Note: the PDK is modified. The flow below ran on ASAP7 with modified .lib files, in which the cells' delays, pin capacitances and power were randomly rescaled. The results are therefore not those of the original ASAP7. The other PDK files (.lef, .gds, wire RC) are unchanged.

### src/rtl/ro_meas_pkg.sv
// ro_meas_pkg: shared FSM state encoding and parameter defaults for the ring-oscillator measurement sequencer.
package ro_meas_pkg;
    localparam int CNT_W_DEF      = 24;
    localparam int WIN_W_DEF      = 16;
    localparam int SETTLE_CYC_DEF = 8;
    typedef logic [1:0] state_t;
    localparam state_t S_IDLE   = 2'd0;
    localparam state_t S_SETTLE = 2'd1;
    localparam state_t S_GATE   = 2'd2;
    localparam state_t S_HOLD   = 2'd3;
endpackage

### src/rtl/ro_edge_sync.sv
// ro_edge_sync: 2-FF synchronizer plus edge flop; one-cycle pulse on each synchronized rising edge.
module ro_edge_sync (
    input  logic clk,
    input  logic rst_n,
    input  logic async_in,
    output logic rise_pulse
);
    // [0] metastable stage, [1] synchronized, [2] previous synchronized value
    logic [2:0] sh_q;
    always_ff @(posedge clk or negedge rst_n) begin
        if (!rst_n) sh_q <= '0;
        else        sh_q <= {sh_q[1:0], async_in};
    end
    assign rise_pulse = sh_q[1] & ~sh_q[2];
endmodule

### src/rtl/ro_measure_sequencer.sv
// ro_measure_sequencer: settles a selected ring oscillator, counts its edges over a gate window
// and hands the count out, optionally scanning mux channels upward to 15.
module ro_measure_sequencer
    import ro_meas_pkg::*;
#(
    parameter int CNT_W      = CNT_W_DEF,
    parameter int WIN_W      = WIN_W_DEF,
    parameter int SETTLE_CYC = SETTLE_CYC_DEF
) (
    input  logic             wb_clk_i,
    input  logic             wb_rst_n,
    input  logic             cmd_valid,
    output logic             cmd_ready,
    input  logic [3:0]       cmd_chan,
    input  logic [4:0]       cmd_stages,
    input  logic [WIN_W-1:0] cmd_window,
    input  logic             cmd_scan,
    input  logic             abort,
    input  logic             ro_in,
    output logic [3:0]       mux_sel,
    output logic [4:0]       ro_s,
    output logic             ro_start,
    output logic             res_valid,
    input  logic             res_ready,
    output logic [CNT_W-1:0] res_data,
    output logic [3:0]       res_chan,
    output logic             busy
);
    localparam int SW = $clog2(SETTLE_CYC + 1);
    localparam int TW = (WIN_W > SW) ? WIN_W : SW;

    state_t           state_q, state_d;
    logic [3:0]       chan_q, chan_d;
    logic [4:0]       stg_q, stg_d;
    logic [WIN_W-1:0] win_q, win_d;
    logic             scan_q, scan_d;
    logic [TW-1:0]    tmr_q, tmr_d;
    logic [CNT_W-1:0] cnt_q, cnt_d;
    logic             rise;

    ro_edge_sync u_sync (
        .clk       (wb_clk_i),
        .rst_n     (wb_rst_n),
        .async_in  (ro_in),
        .rise_pulse(rise)
    );

    // cmd_ready is gated by reset so it stays low while the block is held in reset
    assign cmd_ready = wb_rst_n && (state_q == S_IDLE) && !abort;
    assign busy      = state_q != S_IDLE;
    assign ro_start  = (state_q == S_SETTLE) || (state_q == S_GATE);
    assign res_valid = state_q == S_HOLD;
    assign res_data  = cnt_q;
    assign res_chan  = chan_q;
    assign mux_sel   = chan_q;
    assign ro_s      = stg_q;

    logic settle_done, gate_done;
    assign settle_done = tmr_q == TW'(SETTLE_CYC - 1);
    assign gate_done   = tmr_q == TW'(win_q) - TW'(1);

    always_comb begin
        state_d = state_q;
        chan_d  = chan_q;
        stg_d   = stg_q;
        win_d   = win_q;
        scan_d  = scan_q;
        tmr_d   = tmr_q + TW'(1);
        cnt_d   = cnt_q;
        case (state_q)
            S_IDLE: if (cmd_valid && cmd_ready) begin
                chan_d  = cmd_chan;
                stg_d   = cmd_stages;
                win_d   = cmd_window;
                scan_d  = cmd_scan;
                tmr_d   = '0;
                state_d = S_SETTLE;
            end
            S_SETTLE: if (settle_done) begin
                tmr_d   = '0;
                cnt_d   = '0;
                state_d = (win_q == '0) ? S_HOLD : S_GATE;
            end
            S_GATE: begin
                cnt_d   = (rise && cnt_q != '1) ? cnt_q + CNT_W'(1) : cnt_q;
                state_d = gate_done ? S_HOLD : S_GATE;
            end
            default: if (res_ready && !abort) begin
                chan_d  = (scan_q && chan_q != 4'hf) ? chan_q + 4'd1 : chan_q;
                tmr_d   = '0;
                state_d = (scan_q && chan_q != 4'hf) ? S_SETTLE : S_IDLE;
            end
        endcase
        if (abort) state_d = S_IDLE;
    end

    always_ff @(posedge wb_clk_i or negedge wb_rst_n) begin
        if (!wb_rst_n) begin
            state_q <= S_IDLE;
            chan_q  <= '0;
            stg_q   <= '0;
            win_q   <= '0;
            scan_q  <= 1'b0;
            tmr_q   <= '0;
            cnt_q   <= '0;
        end else begin
            state_q <= state_d;
            chan_q  <= chan_d;
            stg_q   <= stg_d;
            win_q   <= win_d;
            scan_q  <= scan_d;
            tmr_q   <= tmr_d;
            cnt_q   <= cnt_d;
        end
    end
endmodule
### config.mk
export PLATFORM = asap7
export DESIGN_NAME = ro_measure_sequencer
export DESIGN_NICKNAME = d
export VERILOG_FILES = /design/src/rtl/ro_meas_pkg.sv /design/src/rtl/ro_edge_sync.sv /design/src/rtl/ro_measure_sequencer.sv
export SDC_FILE = /design/constraint.sdc
export NUM_CORES = 1
export LEC_CHECK = 0
export BUFFER_PORTS_ARGS = -buffer_cell BUFx4_ASAP7_75t_R
export CORE_AREA = 0.5 0.5 11.8 12
export CORNER = WC
export CTS_CLUSTER_SIZE = 30
export DETAILED_ROUTE_END_ITERATION = 8
export DIE_AREA = 0 0 12.3 12.5
export GPL_ROUTABILITY_DRIVEN = 1
export GPL_TIMING_DRIVEN = 0
export PLACE_DENSITY = 0.76
export SKIP_CTS_REPAIR_TIMING = 1
export SYNTH_ARGS = -nofsm -noshare
export SYNTH_HDL_FRONTEND = slang
export SYNTH_SLANG_ARGS = --single-unit
export TNS_END_PERCENT = 100
export WC_NLDM_LIB_FILES = /design/modified/asap7sc7p5t_AO_RVT_SS_nldm_211120.lib /design/modified/asap7sc7p5t_INVBUF_RVT_SS_nldm_220122.lib /design/modified/asap7sc7p5t_OA_RVT_SS_nldm_211120.lib /design/modified/asap7sc7p5t_SIMPLE_RVT_SS_nldm_211120.lib /design/modified/asap7sc7p5t_SEQ_RVT_SS_nldm_220123.lib
### constraint.sdc
# times in ps, capacitances in fF
create_clock -name wb_clk_i -period 500 [get_ports wb_clk_i]
set_input_delay 100 -clock wb_clk_i [delete_from_list [all_inputs] [get_ports wb_clk_i]]
set_output_delay 100 -clock wb_clk_i [all_outputs]
set_load 10 [all_outputs]
### asap7_excerpts/config.mk
# Some lines of asap7/config.mk
# A value set with ?= is a default, which the design's own settings replace.
export DONT_USE_CELLS          = *x1p*_ASAP7* *xp*_ASAP7*
export DONT_USE_CELLS          += SDF* ICG*
export MIN_ROUTING_LAYER       ?= M2
export MIN_CLK_ROUTING_LAYER   ?= M4
export MAX_ROUTING_LAYER       ?= M7
### asap7_excerpts/tech.lef
# Some lines of asap7/lef/asap7_tech_1x_201209.lef
LAYER M1
  TYPE ROUTING ;
  DIRECTION VERTICAL ;
  PITCH 0.036 ;
  WIDTH 0.018 ;
END M1
LAYER M2
  TYPE ROUTING ;
  DIRECTION HORIZONTAL ;
  WIDTH 0.018 ;
  PITCH 0.045 0.036 ;
END M2
LAYER M3
  TYPE ROUTING ;
  DIRECTION VERTICAL ;
  PITCH 0.036 ;
  WIDTH 0.018 ;
END M3
LAYER M4
  TYPE ROUTING ;
  DIRECTION HORIZONTAL ;
  PITCH 0.048 ;
  WIDTH 0.024 ;
END M4
LAYER M5
  TYPE ROUTING ;
  DIRECTION VERTICAL ;
  PITCH 0.048 ;
  WIDTH 0.024 ;
END M5
LAYER M6
  TYPE ROUTING ;
  DIRECTION HORIZONTAL ;
  PITCH 0.064 ;
  WIDTH 0.032 ;
END M6
LAYER M7
  TYPE ROUTING ;
  DIRECTION VERTICAL ;
  PITCH 0.064 ;
  WIDTH 0.032 ;
  TYPE ROUTING ;
  DIRECTION VERTICAL ;
END M7
# Some lines of asap7/lef/asap7sc7p5t_28_R_1x_220121a.lef
SITE asap7sc7p5t
  CLASS CORE ;
  SIZE 0.054 BY 0.270 ;
END asap7sc7p5t
### asap7_excerpts/setRC.tcl
# Some lines of asap7/setRC.tcl
# Resistance in kohm and capacitance in fF, per um of wire. Final timing uses extracted values instead.
set_layer_rc -layer M2 -resistance 4.62311E-02 -capacitance 1.84542E-01
set_layer_rc -layer M3 -resistance 3.63251E-02 -capacitance 1.53955E-01
set_layer_rc -layer M4 -resistance 2.03083E-02 -capacitance 1.89434E-01
set_layer_rc -layer M5 -resistance 1.93005E-02 -capacitance 1.71593E-01
set_layer_rc -layer M6 -resistance 1.18619E-02 -capacitance 1.76146E-01
set_layer_rc -layer M7 -resistance 1.25311E-02 -capacitance 1.47030E-01
set_wire_rc -signal -resistance 3.23151E-02 -capacitance 1.73323E-01
set_wire_rc -clock -resistance 5.13971E-02 -capacitance 1.44549E-01
### asap7_excerpts/modified/cells.lib
/* modified .lib (not the original values) */
/* An excerpt, not the whole library; the values are the modified ones that the flow read. It holds,
   for a selection of cell families, the type with the most total area after synthesis (run 1). It
   also covers part of the worst setup path after synthesis (run 1). Some of that path's arcs have
   their delay table, with only the index points near the path's slews and loads. The other tables
   are samples, cut to their first index points. Units and nominal conditions, the same in each
   file, are given once. Everything else is left out. */
/* /design/modified/asap7sc7p5t_AO_RVT_SS_nldm_211120.lib (modified) */
library (asap7sc7p5t_AO_RVT_SS_nldm_211120) {
  delay_model : table_lookup;
  capacitive_load_unit (1,ff);
  leakage_power_unit : "1pW";
  time_unit : "1ps";
  voltage_unit : "1V";
  nom_voltage : 0.63;
  lu_table_template (delay_template_7x7_x1) {
    variable_1 : input_net_transition;
    variable_2 : total_output_net_capacitance;
  }
  power_lut_template (power_template_7x7_x1) {
    variable_1 : input_transition_time;
    variable_2 : total_output_net_capacitance;
  }
  cell (AO21x1_ASAP7_75t_R) {
    area : 0.08748;
    leakage_power () {
      value : 3590.03;
    }
    pin (Y) {
      direction : output;
      function : "(A1 * A2) + (B)";
      max_capacitance : 46.08;
      internal_power () {
        related_pin : "B";
        when : "(!A1 * !A2)";
        rise_power (power_template_7x7_x1) {
          index_1 ("5, 10, 20");
          index_2 ("0.72, 1.44");
          values ( \
            "0.0891728, 0.0920981", \
            "0.0865898, 0.0896282", \
            "0.0818406, 0.084529" \
          );
        }
      }
    }
    pin (A1) {
      direction : input;
      capacitance : 0.586537;
      rise_capacitance : 0.586537;
      fall_capacitance : 0.578048;
    }
    pin (A2) {
      direction : input;
      capacitance : 0.602207;
      rise_capacitance : 0.601936;
      fall_capacitance : 0.602207;
    }
    pin (B) {
      direction : input;
      capacitance : 0.603221;
      rise_capacitance : 0.598889;
      fall_capacitance : 0.603221;
    }
  }
  cell (AO21x2_ASAP7_75t_R) {
    area : 0.10206;
    pin (Y) {
      direction : output;
      function : "(A1 * A2) + (B)";
      max_capacitance : 92.16;
      timing () {
        related_pin : "A1";
        timing_sense : positive_unate;
        timing_type : combinational;
        cell_fall (delay_template_7x7_x1) {
          index_1 ("10, 20, 40");
          index_2 ("1.44, 2.88");
          values ( \
            "39.4847, 44.855", \
            "42.2247, 47.7195", \
            "48.7831, 54.4329" \
          );
        }
      }
    }
    pin (A1) {
      direction : input;
      capacitance : 0.587046;
      rise_capacitance : 0.587046;
      fall_capacitance : 0.579147;
    }
    pin (A2) {
      direction : input;
      capacitance : 0.603842;
      rise_capacitance : 0.603842;
      fall_capacitance : 0.603723;
    }
    pin (B) {
      direction : input;
      capacitance : 0.604528;
      rise_capacitance : 0.600249;
      fall_capacitance : 0.604528;
    }
  }
}
/* /design/modified/asap7sc7p5t_INVBUF_RVT_SS_nldm_220122.lib (modified) */
library (asap7sc7p5t_INVBUF_RVT_SS_nldm_211120) {
  lu_table_template (delay_template_7x7_x1) {
    variable_1 : input_net_transition;
    variable_2 : total_output_net_capacitance;
  }
  cell (BUFx6f_ASAP7_75t_R) {
    area : 0.1458;
    leakage_power () {
      value : 10410.2;
    }
    pin (Y) {
      direction : output;
      function : "A";
      max_capacitance : 184.32;
      timing () {
        related_pin : "A";
        timing_sense : positive_unate;
        timing_type : combinational;
        cell_fall (delay_template_7x7_x1) {
          index_1 ("10, 20, 40");
          index_2 ("2.88, 5.76, 11.52");
          values ( \
            "25.8316, 29.216, 34.9113", \
            "29.3844, 32.8364, 38.5949", \
            "36.4026, 39.8781, 45.6064" \
          );
        }
      }
    }
    pin (A) {
      direction : input;
      capacitance : 1.16401;
      rise_capacitance : 1.16401;
      fall_capacitance : 1.16274;
    }
  }
  cell (INVx1_ASAP7_75t_R) {
    area : 0.04374;
    leakage_power () {
      value : 1704.25;
    }
    pin (Y) {
      direction : output;
      function : "!A";
      max_capacitance : 46.08;
      timing () {
        related_pin : "A";
        timing_sense : negative_unate;
        timing_type : combinational;
        cell_rise (delay_template_7x7_x1) {
          index_1 ("5, 10");
          index_2 ("0.72, 1.44");
          values ( \
            "8.04818, 11.8449", \
            "9.48146, 13.3043" \
          );
        }
      }
    }
    pin (A) {
      direction : input;
      capacitance : 0.746608;
      rise_capacitance : 0.746608;
      fall_capacitance : 0.745764;
    }
  }
}
/* /design/modified/asap7sc7p5t_OA_RVT_SS_nldm_211120.lib (modified) */
library (asap7sc7p5t_OA_RVT_SS_nldm_211120) {
  lu_table_template (delay_template_7x7_x1) {
    variable_1 : input_net_transition;
    variable_2 : total_output_net_capacitance;
  }
  cell (OA21x2_ASAP7_75t_R) {
    area : 0.10206;
    leakage_power () {
      value : 5839.89;
    }
    pin (Y) {
      direction : output;
      function : "(A1 * B) + (A2 * B)";
      max_capacitance : 92.16;
      timing () {
        related_pin : "A1";
        timing_sense : positive_unate;
        timing_type : combinational;
        cell_rise (delay_template_7x7_x1) {
          index_1 ("5, 10");
          index_2 ("1.44, 2.88, 5.76");
          values ( \
            "27.7815, 33.1195, 42.4365", \
            "29.1901, 34.5355, 43.8555" \
          );
        }
      }
    }
    pin (A1) {
      direction : input;
      capacitance : 0.497615;
      rise_capacitance : 0.493081;
      fall_capacitance : 0.497615;
    }
    pin (A2) {
      direction : input;
      capacitance : 0.526636;
      rise_capacitance : 0.526636;
      fall_capacitance : 0.525881;
    }
    pin (B) {
      direction : input;
      capacitance : 0.51566;
      rise_capacitance : 0.51566;
      fall_capacitance : 0.509781;
    }
  }
}
/* /design/modified/asap7sc7p5t_SIMPLE_RVT_SS_nldm_211120.lib (modified) */
library (asap7sc7p5t_SIMPLE_RVT_SS_nldm_211120) {
  lu_table_template (delay_template_7x7_x1) {
    variable_1 : input_net_transition;
    variable_2 : total_output_net_capacitance;
  }
  power_lut_template (power_template_7x7_x1) {
    variable_1 : input_transition_time;
    variable_2 : total_output_net_capacitance;
  }
  cell (AND3x1_ASAP7_75t_R) {
    area : 0.08748;
    leakage_power () {
      value : 2955.29;
    }
    pin (Y) {
      direction : output;
      function : "(A * B * C)";
      max_capacitance : 46.08;
      timing () {
        related_pin : "A";
        timing_sense : positive_unate;
        timing_type : combinational;
        cell_rise (delay_template_7x7_x1) {
          index_1 ("5, 10, 20");
          index_2 ("0.72, 1.44, 2.88");
          values ( \
            "28.1558, 33.2778, 42.1636", \
            "29.2186, 34.3104, 43.2216", \
            "31.6548, 36.7615, 45.6665" \
          );
        }
      }
      internal_power () {
        related_pin : "C";
        rise_power (power_template_7x7_x1) {
          index_1 ("5, 10");
          index_2 ("0.72, 1.44, 2.88");
          values ( \
            "0.0646168, 0.067018, 0.069487", \
            "0.0630747, 0.0654226, 0.067889" \
          );
        }
      }
    }
    pin (A) {
      direction : input;
      capacitance : 0.510261;
      rise_capacitance : 0.508753;
      fall_capacitance : 0.510261;
    }
    pin (B) {
      direction : input;
      capacitance : 0.475354;
      rise_capacitance : 0.475354;
      fall_capacitance : 0.466845;
    }
    pin (C) {
      direction : input;
      capacitance : 0.474619;
      rise_capacitance : 0.474619;
      fall_capacitance : 0.464466;
    }
  }
  cell (NAND2x1_ASAP7_75t_R) {
    area : 0.08748;
    leakage_power () {
      value : 1407.46;
    }
    pin (Y) {
      direction : output;
      function : "(!A) + (!B)";
      max_capacitance : 46.08;
      timing () {
        related_pin : "A";
        timing_sense : negative_unate;
        timing_type : combinational;
        cell_rise (delay_template_7x7_x1) {
          index_1 ("5, 10, 20");
          index_2 ("0.72, 1.44");
          values ( \
            "15.3981, 20.2807", \
            "17.0895, 22.0139", \
            "20.7286, 25.6232" \
          );
        }
      }
    }
    pin (A) {
      direction : input;
      capacitance : 1.30411;
      rise_capacitance : 1.30411;
      fall_capacitance : 1.25831;
    }
    pin (B) {
      direction : input;
      capacitance : 1.30347;
      rise_capacitance : 1.30334;
      fall_capacitance : 1.30347;
    }
  }
  cell (NOR2x1_ASAP7_75t_R) {
    area : 0.08748;
    leakage_power () {
      value : 3246.07;
    }
    pin (Y) {
      direction : output;
      function : "(!A * !B)";
      max_capacitance : 46.08;
      timing () {
        related_pin : "A";
        timing_sense : negative_unate;
        timing_type : combinational;
        cell_rise (delay_template_7x7_x1) {
          index_1 ("5, 10, 20");
          index_2 ("0.72, 1.44, 2.88");
          values ( \
            "13.9447, 18.5948, 27.7935", \
            "15.5768, 20.2614, 29.4979", \
            "18.4022, 23.1218, 32.4145" \
          );
        }
      }
    }
    pin (A) {
      direction : input;
      capacitance : 1.06243;
      rise_capacitance : 1.03179;
      fall_capacitance : 1.06243;
    }
    pin (B) {
      direction : input;
      capacitance : 1.07989;
      rise_capacitance : 1.07989;
      fall_capacitance : 1.07794;
    }
  }
  cell (OR3x1_ASAP7_75t_R) {
    area : 0.08748;
    leakage_power () {
      value : 3220.66;
    }
    pin (Y) {
      direction : output;
      function : "(A) + (B) + (C)";
      max_capacitance : 46.08;
    }
    pin (A) {
      direction : input;
      capacitance : 0.516228;
      rise_capacitance : 0.516228;
      fall_capacitance : 0.515533;
    }
    pin (B) {
      direction : input;
      capacitance : 0.480249;
      rise_capacitance : 0.47405;
      fall_capacitance : 0.480249;
    }
    pin (C) {
      direction : input;
      capacitance : 0.480739;
      rise_capacitance : 0.472341;
      fall_capacitance : 0.480739;
    }
  }
  cell (OR4x2_ASAP7_75t_R) {
    area : 0.11664;
    pin (Y) {
      direction : output;
      function : "(A) + (B) + (C) + (D)";
      max_capacitance : 92.16;
      timing () {
        related_pin : "D";
        timing_sense : positive_unate;
        timing_type : combinational;
        cell_fall (delay_template_7x7_x1) {
          index_1 ("40, 80");
          index_2 ("2.88, 5.76");
          values ( \
            "56.2342, 63.8945", \
            "60.1037, 67.7249" \
          );
        }
      }
    }
    pin (A) {
      direction : input;
      capacitance : 0.519261;
      rise_capacitance : 0.519261;
      fall_capacitance : 0.516567;
    }
    pin (B) {
      direction : input;
      capacitance : 0.477302;
      rise_capacitance : 0.471884;
      fall_capacitance : 0.477302;
    }
    pin (C) {
      direction : input;
      capacitance : 0.475072;
      rise_capacitance : 0.468683;
      fall_capacitance : 0.475072;
    }
    pin (D) {
      direction : input;
      capacitance : 0.491888;
      rise_capacitance : 0.483104;
      fall_capacitance : 0.491888;
    }
  }
  cell (OR5x1_ASAP7_75t_R) {
    area : 0.11664;
    pin (Y) {
      direction : output;
      function : "(A) + (B) + (C) + (D) + (E)";
      max_capacitance : 46.08;
      timing () {
        related_pin : "E";
        timing_sense : positive_unate;
        timing_type : combinational;
        cell_fall (delay_template_7x7_x1) {
          index_1 ("20, 40");
          index_2 ("0.72, 1.44, 2.88");
          values ( \
            "49.388, 54.1324, 61.6205", \
            "51.4538, 56.1958, 63.7037" \
          );
        }
      }
    }
    pin (A) {
      direction : input;
      capacitance : 0.454075;
      rise_capacitance : 0.454075;
      fall_capacitance : 0.452117;
    }
    pin (B) {
      direction : input;
      capacitance : 0.408655;
      rise_capacitance : 0.402793;
      fall_capacitance : 0.408655;
    }
    pin (C) {
      direction : input;
      capacitance : 0.407202;
      rise_capacitance : 0.399571;
      fall_capacitance : 0.407202;
    }
    pin (D) {
      direction : input;
      capacitance : 0.408406;
      rise_capacitance : 0.399417;
      fall_capacitance : 0.408406;
    }
    pin (E) {
      direction : input;
      capacitance : 0.44337;
      rise_capacitance : 0.433452;
      fall_capacitance : 0.44337;
    }
  }
  cell (TIEHIx1_ASAP7_75t_R) {
    area : 0.04374;
    leakage_power () {
      value : 1.94105;
    }
    pin (H) {
      direction : output;
      function : "1";
    }
  }
  cell (XOR2x2_ASAP7_75t_R) {
    area : 0.16038;
    leakage_power () {
      value : 4147.33;
    }
    pin (Y) {
      direction : output;
      function : "(A * !B) + (!A * B)";
      max_capacitance : 92.16;
      timing () {
        related_pin : "A";
        timing_sense : positive_unate;
        timing_type : combinational;
        when : "!B";
        cell_rise (delay_template_7x7_x1) {
          index_1 ("5, 10");
          index_2 ("1.44, 2.88");
          values ( \
            "25.2693, 29.94", \
            "26.3836, 31.0442" \
          );
        }
      }
    }
    pin (A) {
      direction : input;
      capacitance : 1.2031;
      rise_capacitance : 1.11258;
      fall_capacitance : 1.2031;
    }
    pin (B) {
      direction : input;
      capacitance : 1.27964;
      rise_capacitance : 1.27964;
      fall_capacitance : 1.26828;
    }
  }
}
/* /design/modified/asap7sc7p5t_SEQ_RVT_SS_nldm_220123.lib (modified) */
library (asap7sc7p5t_SEQ_RVT_SS_nldm_220123) {
  lu_table_template (delay_template_7x7) {
    variable_1 : input_net_transition;
    variable_2 : total_output_net_capacitance;
  }
  power_lut_template (passive_power_template_7x1) {
    variable_1 : input_transition_time;
  }
  cell (DFFASRHQNx1_ASAP7_75t_R) {
    area : 0.37908;
    leakage_power () {
      value : 5365.88;
    }
    pin (QN) {
      direction : output;
      function : "IQN";
      max_capacitance : 46.08;
      timing () {
        related_pin : "CLK";
        timing_sense : non_unate;
        timing_type : rising_edge;
        cell_fall (delay_template_7x7) {
          index_1 ("5, 10");
          index_2 ("2.88, 5.76, 11.52");
          values ( \
            "103.894, 124.444, 157.11", \
            "105.75, 126.286, 158.988" \
          );
        }
      }
    }
    pin (CLK) {
      direction : input;
      capacitance : 0.503419;
      rise_capacitance : 0.503419;
      fall_capacitance : 0.502739;
      internal_power () {
        when : "(!D * !RESETN * !SETN * !QN)";
        rise_power (passive_power_template_7x1) {
          index_1 ("5, 10");
          values ( \
            "0.220759, 0.219124" \
          );
        }
      }
    }
    pin (D) {
      direction : input;
      capacitance : 0.612261;
      rise_capacitance : 0.612261;
      fall_capacitance : 0.605164;
    }
    pin (RESETN) {
      direction : input;
      capacitance : 0.816669;
      rise_capacitance : 0.816669;
      fall_capacitance : 0.813237;
    }
    pin (SETN) {
      direction : input;
      capacitance : 1.19064;
      rise_capacitance : 1.19064;
      fall_capacitance : 1.19004;
    }
    ff (IQN,IQNN) {
      clear : "!SETN";
      clocked_on : "CLK";
      next_state : "!D";
      preset : "!RESETN";
    }
  }
}
(results with the modified .lib)
# After elaboration in Yosys (flattened, before gate mapping)
# Cells that the tools add are included.
[op_classes] n_addsub=4 eq_ne=12 n_mux=19 n_bitwise=3 n_reduce_logical=20
[op_table] op="2-to-1 mux 16 bit" n=3
[op_table] op="2-to-1 mux 24 bit" n=2
[op_table] op="one-hot mux 16 bit (3 select lines)" n=1
[op_table] op="one-hot mux 24 bit (2 select lines)" n=1
[op_table] op="adder 24 x 1 -> 24 bit (second input constant)" n=1
[op_table] op="!= test 24 bit (second input constant)" n=1
[op_table] op="adder 16 x 1 -> 16 bit (second input constant)" n=1
[op_table] op="== test 16 bit" n=1
[op_table] op="== test 16 x 3 -> 1 bit (second input constant)" n=1
[op_table] op="zero test 16 bit" n=1
[op_table] op="subtractor 16 x 1 -> 16 bit (second input constant)" n=1
[op_table] op="2-to-1 mux 4 bit" n=3
[op_table] op="2-to-1 mux 2 bit" n=4
[op_table] op="one-hot mux 4 bit (2 select lines)" n=1
[op_table] op="nonzero test 2 bit" n=4
[op_table] op="logical AND 1 bit" n=6
[op_table] op="one-hot mux 2 bit (3 select lines)" n=1
[op_table] op="AND reduction 3 bit" n=2
[op_table] op="nonzero test 5 bit" n=1
[op_table] op="adder 4 x 1 -> 4 bit (second input constant)" n=1
[op_table] op="== test 2 bit (second input constant)" n=2
[op_table] op="!= test 2 x 1 -> 1 bit (second input constant)" n=2
[op_table] op="!= test 4 bit (second input constant)" n=1
[op_table] op="AND reduction 4 bit" n=1
[op_table] op="other kinds (12)" n=15
[word_totals] ff_bits=71 in_bits=32 output_inout_bits=41 elab_cells=66

# Longest topological paths before layout
# Gate-level depths: netlist (run 1).
[logic_depth] word_depth=7 ltp_mapped=9 mapped_depth_nobuf=7

# By module
# Synthesis (run 1) repeated with hierarchy kept, for this count alone.
[unflattened] hier_cells=431 area_unflattened_um2=61.542
[by_module_without_submodules] mod="ro_measure_sequencer" n_inst=1 cells_per_inst=424 area_per_inst_um2=60.099 seq_area_each_um2=25.777
[by_module_without_submodules] mod="ro_edge_sync" n_inst=1 cells_per_inst=7 area_per_inst_um2=1.443 seq_area_each_um2=1.137

# Least setup slack after synthesis (run 1)
# OpenSTA, ideal clock, no wires.
[synth_timing] path_kind="reg-to-reg" startpoint="reg cnt_q[0], in the netlist res_data[0]" endpoint="reg cnt_q[21], in the netlist res_data[21]" setup_ps=36.6 arrival_ps=422.1 required_time_ps=463.4 slack_ps=41.3 path_stages_with_launch=9 path_buffers=2 period_less_slack_ps=458.7 cell_sequence="DFFASRHQNx1 -> OR4x2 -> OR5x1 -> BUFx6f -> OR3x1 -> AO21x2 -> BUFx6f -> AO21x1 -> AOI21x1"
[synth_via] elab_chain_cells=4 word_cells_on_any_way=7 classes_between="add/sub (1); eq/ne (2); mux (2); reduce/logical (2)"
[synth_lines] item="from (decl)" line="ro_measure_sequencer.sv:38" text="logic [CNT_W-1:0] cnt_q, cnt_d;"
[synth_lines] item="from (signal assigned)" line="ro_measure_sequencer.sv:113" text="cnt_q <= cnt_d;"
[synth_lines] item="parallel branches: the longest is 4 deep, another holds adder 24 x 1 -> 24 bit"
# Parallel ways; which one is timed is not known. The select of a mux whose other input is x is not followed.
# A chain may end at the register's enable or synchronous reset.

# Worst setup path after layout (run 1)
[layout_timing] startpoint="reg cnt_q[0], in the netlist res_data[0]" endpoint="reg cnt_q[14], in the netlist res_data[14]"
# Same word-level chain as after synthesis.

# Cells and area after synthesis (run 1), for the excerpt's cell types
[synth_cell_usage] lib_cell="DFFASRHQNx1" n=71 area_um2=26.915
[synth_cell_usage] lib_cell="AO21x1" n=43 area_um2=3.762
[synth_cell_usage] lib_cell="AND3x1" n=38 area_um2=3.324
[synth_cell_usage] lib_cell="INVx1" n=54 area_um2=2.362
[synth_cell_usage] lib_cell="XOR2x2" n=14 area_um2=2.245
[synth_cell_usage] lib_cell="OR3x1" n=25 area_um2=2.187
[synth_cell_usage] lib_cell="NOR2x1" n=24 area_um2=2.100
[synth_cell_usage] lib_cell="OA21x2" n=13 area_um2=1.327
[synth_cell_usage] lib_cell="NAND2x1" n=13 area_um2=1.137
[synth_cell_usage] lib_cell="BUFx6f" n=7 area_um2=1.021
[synth_cell_usage] lib_cell="OR5x1" n=5 area_um2=0.583
[synth_cell_usage] lib_cell="OR4x2" n=3 area_um2=0.350
[synth_cell_usage] lib_cell="AO21x2" n=3 area_um2=0.306
[synth_cell_usage] lib_cell="TIEHIx1" n=1 area_um2=0.044
[synth_cell_usage] lib_cell="types not in the excerpt (23)" n=128 area_um2=14.434
[synth_cell_usage] lib_cell="total" n=442 area_um2=62.096

# Worst setup path after synthesis (run 1), arc by arc
# OpenSTA, ideal clock, no wires.
[synth_path_start] path_kind="reg-to-reg" launch_clk_at_ps=0.0
[synth_arcs] lib_cell="DFFASRHQNx1" pins="CLK -> QN" edge_in_out="rise -> fall" in_slew_ps=0.0 fanout=6 output_load_fF=3.88 cell_delay_ps=109.2
[synth_arcs] lib_cell="OR4x2" pins="D -> Y" edge_in_out="fall -> fall" in_slew_ps=69.5 fanout=6 output_load_fF=3.82 cell_delay_ps=61.6
[synth_arcs] lib_cell="OR5x1" pins="E -> Y" edge_in_out="fall -> fall" in_slew_ps=27.5 fanout=1 output_load_fF=1.16 cell_delay_ps=53.1
[synth_arcs] lib_cell="BUFx6f" pins="A -> Y" edge_in_out="fall -> fall" in_slew_ps=21.1 fanout=9 output_load_fF=6.40 cell_delay_ps=33.9
[synth_arcs] lib_cell="OR3x1" pins="A -> Y" edge_in_out="fall -> fall" in_slew_ps=18.5 fanout=4 output_load_fF=1.98 cell_delay_ps=34.7
[synth_arcs] lib_cell="AO21x2" pins="A1 -> Y" edge_in_out="fall -> fall" in_slew_ps=21.0 fanout=1 output_load_fF=1.16 cell_delay_ps=41.5
[synth_arcs] lib_cell="BUFx6f" pins="A -> Y" edge_in_out="fall -> fall" in_slew_ps=17.1 fanout=10 output_load_fF=6.55 cell_delay_ps=32.6
[synth_arcs] lib_cell="AO21x1" pins="A1 -> Y" edge_in_out="fall -> fall" in_slew_ps=18.7 fanout=1 output_load_fF=1.17 cell_delay_ps=37.6
[synth_arcs] lib_cell="AOI21x1" pins="A1 -> Y" edge_in_out="fall -> rise" in_slew_ps=21.3 fanout=1 output_load_fF=0.61 cell_delay_ps=18.0
[synth_path_end] arrival_ps=422.1 required_time_ps=463.4 slack_ps=41.3

(results with the modified .lib)
==> results of run 1 <==
[cell usage after synthesis (all sizes together), types with 13 or more instances]
library cell,number
NAND2,13
AND2,20
BUF,27
NOR2,24
AND4,14
XNOR2,13
AND3,39
OR3,25
OA21,13
AO21,46
INV,56
XOR2,14
DFFASRHQN,71
[metal layers]
metal	vias to the layer above	track usage [%]	part of all wire, %
M1	1746	-	-
M2	2456	21.4	38
M3	234	19.7	52
M4	44	1.99	7.4
M5	0	2.55	2.5
M6	0	0	0
M7	-	0	0
[logic make-up after synthesis]
logic type	share of synthesized area (%)
and+or+nand+nor	26.0
AOI/OAI and AO/OA	15.1
buffers and inverters	8.52
DFF	43.3
xor gates and xnor gates	6.97
other	0.0704
[worst max-delay path by stage]
stage	start	slack, ps	cells past startpoint	end
2_1_floorplan	res_data[0]$_DFFE_PN0P_	41	8	res_data[21]$_DFFE_PN0P_
3_3_place_gp	wb_rst_n	-84	7	tmr_q[1]$_DFF_PN0_
3_5_place_dp	wb_rst_n	-84	7	tmr_q[1]$_DFF_PN0_
4_1_cts	res_data[0]$_DFFE_PN0P_	5	8	res_data[14]$_DFFE_PN0P_
5_1_grt	state_q[1]$_DFFE_PN0P_	4	5	ro_start
6_report	res_data[0]$_DFFE_PN0P_	16	8	res_data[14]$_DFFE_PN0P_
[per-stage QoR]
stage               std cells  hold slack, ps
global placement          668            67.9
detailed placement        668            68.3
CTS                       683            13.5
finish                    689            16.1
global route              689            8.55
floorplan                 512            66.5
[sequential cells by signal (all words and copies together) (netlist names)]
name	flops
ro_s	5
mux_sel	4
tmr_q	16
state_q	2
res_data	24
win_q	16
u_sync.sh_q	3
scan_q	1
[report_power, final]
| part | leakage (nW) | internal, W | switching [W] |
|---|---|---|---|
| sequential | 196 | 0.000121 | 0.0000209 |
| clock | 38.4 | 0.0000224 | 0.0000483 |
| combinational | 1510 | 0.0000806 | 0.0000915 |
| total | 1740 | 0.000224 | 0.000161 |
[worst register-to-register path, delay by kind of cell (launching register included)]
kind                   cells  stage delay [ps]
AOI/OAI and AO/OA          3              121
buffers and inverters      2               76
DFF                        1              117
and+or+nand+nor            3              142
[final cells by class]
type,count,share of cell area [%]
repair buffers,78,10.8
tie cells,71,4.02
multi-input cells,287,38.6
inverters,56,3.21
flip-flops and latches,71,34.8
clock inverters,5,0.396
clock buffers,10,1.28
plain buffers,27,3.64
well taps,84,3.17
==> reports/metrics.cfg, run 1 <==
[status]
status=finished, final reports clean

[final_layout]
ff_latch_area_um2=26.9
multiInputGateArea_um2=29.8
mostFrequentLayoutCell=BUFx4
num_antenna_cells=0
fill_cells=696
fin_nets=633
post-route-util_pct=60.6
final_area_um2=77.2
drive_above_1_share_pct=34.5
synthToLayoutAreaGrowth_pct=24.4
layout_common_cells=BUFx4, DFFASRHQNx1, TIEHIx1

[drt]
wl_m4_um=83
via_count=4480
first_pass_iters=3
vias_per_cell=6.50
wl_m2_um=423
totalWireLength_um=1130
wl_m3_um=590
drcViolationCount=0
ant_nets=0
drtIter0Drc=48
wire_per_inst_um=1.63

[timing]
setup_tns_ps=0
skew_ps=6.34
max_freq_mhz=2070
timing.slew.headroom_pct=63.1
finalSetupViolations=0
fin_crit_sh_pct=96.7
slew_viol_final=0
setup_ws_ps=16.3
rsz0062_at_grt=false
fin_crit_ps=484
tightest_slew_ps=118
hold_violations=0

[clock_tree]
clk_pin_slew_ps=37
tritoncts.num_buffers=9
clock_latency_ps=94
cts_root_buf=BUFx4
clkSinkCount=71
htreeDepth=3
tritoncts=built
clk_path_buf_depth=2

[setup_path]
cp_data_arrival_time_ps=549
start_kind=register
r2r_slack_ps=16
path_max_fanout=10
ff2ff_path_depth=8
r2r-end=res_data[14]$_DFFE_PN0P_
slowest_stage=DFFASRHQNx1
worstSetupPathType=register to register
crit_buf_inv=2
timing.rr.start=res_data[0]$_DFFE_PN0P_
critical-path-top-delay-family=simple AND/OR/NAND/NOR gates
crit_path_cell_trace=OR4x2 -> OR5x1 -> BUFx6f -> NOR3x1 -> OA21x2 -> BUFx6f -> AO21x1 -> AO21x2
endpoint_kind=register
cpMostUsedCell=BUFx6f
cp_data_required_time_ps=565
cp_slowest_stage_delay_ps=117

[grt]
grt_max_degree=74
gr-total-overflow=0
grt_pass1_vias=4226
globalRouteTotalUtil_pct=9.37
grt_pass1_wl_um=1860

[job]
cap_violations=0

[place]
place_ws_ps=-84.2
post_dp_cell_area_um2=75.0
place.detailed.hpwl_um=861
gp_congestion=0.550
io_buffers=72

[synthesis]
ys_warn_count=1
syn_area_per_cell_um2=0.140
synthesis.area_um2=62.1
synth_seq_cells=71
synth-main-ff-cell=DFFASRHQNx1
synth.distinct_cells=37
yosys-top-cells-area=DFFASRHQNx1, AO21x1, AND3x1, INVx1, XOR2x2
synth_area_leader_cell=DFFASRHQNx1
synth.yosys.seq_area_share_pct=43.3
async_flop_share_pct=100
synthCells=442
synth_top_area_share_pct=43.3

[hold_path]
holdPathStages=1
hold_start=ro_in
whs_endpoint=u_sync.sh_q[0]$_DFF_PN0_
min_path_type=input pin to register

[floorplanning]
num_io_pins=73
start_util_pct=48.8
die_y_um=12.5
die_w_um=12.3
core_um2=127
fp-row-count=42
dieArea_um2=154

[pwr]
p_leak_nw=1740
irDropWorstVdd_v=0.00291
power_w=0.000386
power_density_nw_per_um2=5000

(Power assumes the default switching activity.)
==> run 2, diff against run 1 <==
==> constraint.sdc (replaced) <==
# times in ps, capacitances in fF
create_clock -name wb_clk_i -period 465 [get_ports wb_clk_i]
set_input_delay 93 -clock wb_clk_i [delete_from_list [all_inputs] [get_ports wb_clk_i]]
set_output_delay 93 -clock wb_clk_i [all_outputs]
set_load 10 [all_outputs]
(results with the modified .lib)
==> run 2 against run 1 <==
Effect of this change:
- via count up 6.9%
- sequential share of layout area shrank 1.9 points
- clock skew grew 0.21 ps
- total power grew 12%
- worst setup slack worse by 15 ps
- clock-buffer cell count unchanged
- non-clock buffer count increased by 52
- cell area up 5.7%
- worst hold slack worse by 6.6 ps
- cell count increased by 7.5%
- largest cell class unchanged
==> reports/metrics.cfg, run 2 (synthesized netlist as in run 1, its figures left out) <==
[status]
status=finished, final reports clean

[drt]
totalWireLength_um=1220
wire_per_inst_um=1.64
via_count=4788
first_pass_iters=3
ant_nets=0
drcViolationCount=0
vias_per_cell=6.46
drtIter0Drc=54

[clock_tree]
clk_path_buf_depth=2
clk_pin_slew_ps=38
tritoncts.num_buffers=9
clkSinkCount=71
tritoncts=built
clock_latency_ps=94
cts_root_buf=BUFx4
htreeDepth=3

[place]
place.detailed.hpwl_um=861
io_buffers=72
gp_congestion=0.550
dp_cells=668

[floorplanning]
die_y_um=12.5
die_w_um=12.3
core_um2=127
start_util_pct=48.8
dieArea_um2=154
fp-row-count=42
num_io_pins=73

[timing]
slew_viol_final=0
skew_ps=6.56
fin_crit_ps=463
tightest_slew_ps=99.4
timing.slew.headroom_pct=68.9
fin_crit_sh_pct=99.6
hold_slack_ps=9.51
max_freq_mhz=2160
rsz0062_at_grt=true
finalSetupViolations=0
hold_violations=0

[final_layout]
synthToLayoutAreaGrowth_pct=31.4
largest_reg_flops=24
fill_cells=681
fin_nets=685
mostFrequentLayoutCell=BUFx4
num_antenna_cells=0
drive_above_1_share_pct=40.5
instances_no_fill=741
layout_common_cells=BUFx4, DFFASRHQNx1, TIEHIx1

[pwr]
p_leak_nw=1880
power_density_nw_per_um2=5300
power_w=0.000433
irDropWorstVdd_v=0.00329

[setup_path]
endpoint_kind=register
cp_data_arrival_time_ps=528
timing.rr.start=res_data[0]$_DFFE_PN0P_
r2r-end=res_data[14]$_DFFE_PN0P_
start_kind=register
worstSetupPathType=register to register
path_max_fanout=7
r2r_slack_ps=2
ff2ff_path_depth=8
cp_data_required_time_ps=530

[grt]
grt_pass1_wl_um=1860
grt_pass1_vias=4226
grt_max_degree=74
globalRouteTotalUtil_pct=9.37
gr-total-overflow=0

[hold_path]
whs_endpoint=u_sync.sh_q[0]$_DFF_PN0_
hold_start=ro_in
holdPathStages=1
min_path_type=input pin to register

[job]
cap_violations=0

[run 2: cell types whose count changed in the layout (fill, tap and decap cells not counted), moves of 2 or more]
| cell | delta |
|---|---|
| INVx1 | -2 |
| BUFx6f | +6 |
| BUFx3 | +2 |
| BUFx2 | +46 |
| INVx2 | +2 |
[run 2: how the worst max path moves through the flow]
stage          cells after the start  slack [ps]               startpoint                        to
3_3_place_gp                       7        -112                 wb_rst_n        tmr_q[1]$_DFF_PN0_
2_1_floorplan                      8           6  res_data[0]$_DFFE_PN0P_  res_data[21]$_DFFE_PN0P_
3_5_place_dp                       7        -112                 wb_rst_n        tmr_q[1]$_DFF_PN0_
4_1_cts                            8         -30  res_data[0]$_DFFE_PN0P_  res_data[14]$_DFFE_PN0P_
6_report                           8           2  res_data[0]$_DFFE_PN0P_  res_data[14]$_DFFE_PN0P_
5_1_grt                            8          -6  res_data[0]$_DFFE_PN0P_  res_data[14]$_DFFE_PN0P_
[run 2: layout make-up]
type,count,area (um2),area share (%)
Buffer,24,2.67,3.27
Tie cell,71,3.11,3.81
Timing Repair Buffer,133,12.5,15.3
Sequential cell,71,26.9,33.0
Inverter,56,2.51,3.07
Clock inverter,5,0.306,0.375
Clock buffer,10,0.991,1.21
Multi-Input combinational cell,287,30.2,37.0
Tap cell,84,2.45,3.00
[run 2: worst max-delay path: stages, from the launching register on]
cell	delay [ps]
DFFASRHQNx1	118
OR4x2	59
OR5x1	51
BUFx6f	34
NOR3x2	19
OA21x2	48
BUFx6f	37
AO21x1	32
AO21x2	35
[run 2: metal layers]
metal / up-vias / GRT usage (%) / wire [um]
M7: - / 0 / 0
M6: 0 / 0 / 0
M5: 0 / 2.55 / 28
M4: 44 / 1.99 / 96
M3: 274 / 19.7 / 646
M2: 2622 / 21.4 / 445
M1: 1848 / - / -
[run 2: report_power, final]
| part | total (W) | switching, W | internal, W |
|---|---|---|---|
| logic | 0.000206 | 0.000107 | 0.0000977 |
| registers | 0.000150 | 0.0000207 | 0.000130 |
| clock network | 0.0000761 | 0.0000520 | 0.0000241 |
| total | 0.000433 | 0.000179 | 0.000251 |
[run 2: metrics by stage]
stage / cell area, um2 / util (%) / worst slack (ps) / TNS, ps
4_1_cts: 76.3 / 59.9 / -29.8 / -457
3_3_place_gp: 75.0 / 58.8 / -112 / -3194
3_5_place_dp: 75.0 / 58.8 / -112 / -3248
6_report: 81.6 / 64.1 / 1.66 / 0
2_1_floorplan: 65.2 / - / 6.32 / 0
5_1_grt: 81.6 / 64.1 / -5.72 / -19.5
==> run 3, diff against run 2 <==
--- a/config.mk
+++ b/config.mk
@@ -5,7 +5,7 @@
 export SDC_FILE = /design/constraint.sdc
 export NUM_CORES = 1
 export LEC_CHECK = 0
-export BUFFER_PORTS_ARGS = -buffer_cell BUFx4_ASAP7_75t_R
+export BUFFER_PORTS_ARGS = -buffer_cell BUFx2_ASAP7_75t_R
 export CORE_AREA = 0.5 0.5 11.8 12
 export CORNER = WC
 export CTS_CLUSTER_SIZE = 30
@@ -13,6 +13,7 @@
 export DIE_AREA = 0 0 12.3 12.5
 export GPL_ROUTABILITY_DRIVEN = 1
 export GPL_TIMING_DRIVEN = 0
+export MAX_ROUTING_LAYER = M5
 export PLACE_DENSITY = 0.76
 export SKIP_CTS_REPAIR_TIMING = 1
 export SYNTH_ARGS = -nofsm -noshare
(results with the modified .lib)
==> run 3 against run 2 <==
Effect of this change:
- worst hold slack worse by 6.8 ps
- routed wire length grew 0.33%
- sequential share of layout area is 0.44 points higher
- critical path depth did not move
- worst setup slack better by 3.0 ps
- global-route usage rose by 3.1 points
- flip-flop and latch count stayed put
- die area stayed put
- critical endpoint is now res_data[21]$_DFFE_PN0P_
- highest routed layer unchanged
- clock-buffer cell count up 4
- maximum frequency grew 0.64%
- via count fell by 0.33%
- register-to-register slack improved by 3 ps
- largest power group unchanged
==> reports/metrics.cfg, run 3 (synthesized netlist as in run 1, its figures left out) <==
[status]
status=finished, final reports clean

[clock_tree]
clk_pin_slew_ps=40
clkSinkCount=71
clock_latency_ps=97
clk_path_buf_depth=2
tritoncts.num_buffers=9
htreeDepth=3
tritoncts=built
cts_root_buf=BUFx4

[drt]
ant_nets=0
drcViolationCount=0
wire_per_inst_um=1.66
wl_m4_um=90
totalWireLength_um=1220
wl_m3_um=646
wl_m2_um=450
via_count=4772
first_pass_iters=3
drtIter0Drc=72
vias_per_cell=6.48

[place]
gp_congestion=0.622
place.detailed.hpwl_um=887
io_buffers=72
dp_cells=670

[pwr]
p_leak_nw=1790
comb_power_share_pct=42.1
p_int_w=0.000280
seqPwrFrac_pct=32.4
power_density_nw_per_um2=5760
irDropWorstVdd_v=0.00342
switching_share_pct=39.3
p_sw_w=0.000182
p_clk_share_pct=25.6

[hold_path]
min_path_type=input pin to asynchronous set/reset pin

[floorplanning]
dieArea_um2=154
core_um2=127
num_io_pins=73
die_y_um=12.5
fp-row-count=42
die_w_um=12.3
start_util_pct=48.8

[setup_path]
cp_data_arrival_time_ps=527
worstSetupPathType=register to register
endpoint_kind=register
timing.rr.start=res_data[0]$_DFFE_PN0P_
cp_data_required_time_ps=532
worstSetupStartpoint=res_data[0]$_DFFE_PN0P_
start_kind=register
path_max_fanout=7

[timing]
hold_slack_ps=2.67
setup_tns_ps=0
max_freq_mhz=2170
finalSetupViolations=0
skew_ps=8.87
timing.slew.headroom_pct=68.4
fin_crit_ps=460
tightest_slew_ps=101
rsz0062_at_grt=true
slew_viol_final=0
fin_crit_sh_pct=99.0
hold_violations=0

[final_layout]
largest_reg_flops=24
drive_above_1_share_pct=40.2
synthToLayoutAreaGrowth_pct=29.7
fin_nets=679
layout_common_cells=BUFx2, DFFASRHQNx1, TIEHIx1
multiInputGateArea_um2=30.3
instances_no_fill=736
num_antenna_cells=0
mostFrequentLayoutCell=BUFx2
ff_latch_area_um2=26.9
fill_cells=672
post-route-util_pct=63.2

[grt]
gr-total-overflow=0
globalRouteTotalUtil_pct=12.4
grt_pass1_wl_um=1890
grt_max_degree=33
grt_pass1_vias=4279

[job]
cap_violations=0

-- run 3: final cells by class --
| type | instances | share of cell area, % |
|---|---|---|
| Sequential cell | 71 | 33.4 |
| Tie cell | 71 | 3.86 |
| Inverter | 56 | 3.11 |
| Buffer | 23 | 3.13 |
| Timing Repair Buffer | 128 | 12.7 |
| Multi-Input combinational cell | 287 | 37.6 |
| Tap cell | 84 | 3.04 |
| Clock inverter | 2 | 0.163 |
| Clock buffer | 14 | 3.01 |
-- run 3: metal layers --
layer	up-vias	track usage (%)	part of all wire, %
M1	1837	-	-
M2	2615	21.6	37
M5	0	3.03	2.7
M6	0	-	0
M3	273	20.2	53
M7	-	-	0
M4	47	1.86	7.4
-- run 3: per-stage QoR --
step           total power [W]  instance area [um2]  setup WS (ps)
2_1_floorplan         0.000308                 65.2           6.32
3_3_place_gp          0.000332                 72.9           -253
3_5_place_dp          0.000335                 73.5           -100
4_1_cts               0.000452                 76.1          -31.1
5_1_grt               0.000478                 80.5          -4.00
6_report              0.000464                 80.5           4.63
-- run 3: worst max-delay path: stages (launching register included) --
cell and delay (ps):
DFFASRHQNx1 117, OR4x2 57, OR5x1 52, BUFx6f 34, OR3x1 35, AO21x2 45, BUFx6f 33, AO21x1 36
AOI21x1 19
-- run 3: final timing paths --
kind / slack [ps] / cells past startpoint / to
setup reg to reg: 5 / 8 / res_data[21]$_DFFE_PN0P_
hold / removal: 3 / 1 / res_data[2]$_DFFE_PN0P_
hold reg to reg: 68 / 1 / u_sync.sh_q[1]$_DFF_PN0_
min in group wb_clk_i: 20 / 2 / u_sync.sh_q[0]$_DFF_PN0_
max in group asynchronous: 308 / 3 / mux_sel[3]$_DFFE_PN0P_
setup / recovery: 5 / 8 / res_data[21]$_DFFE_PN0P_
-- run 3: power by group through the flow --
stage,logic (W),clock network (W),registers [W]
floorplan,0.000156,0,0.000152
global placement,0.000176,0,0.000156
detailed placement,0.000180,0,0.000156
CTS,0.000180,0.000119,0.000153
global route,0.000203,0.000124,0.000152
finish,0.000195,0.000119,0.000150
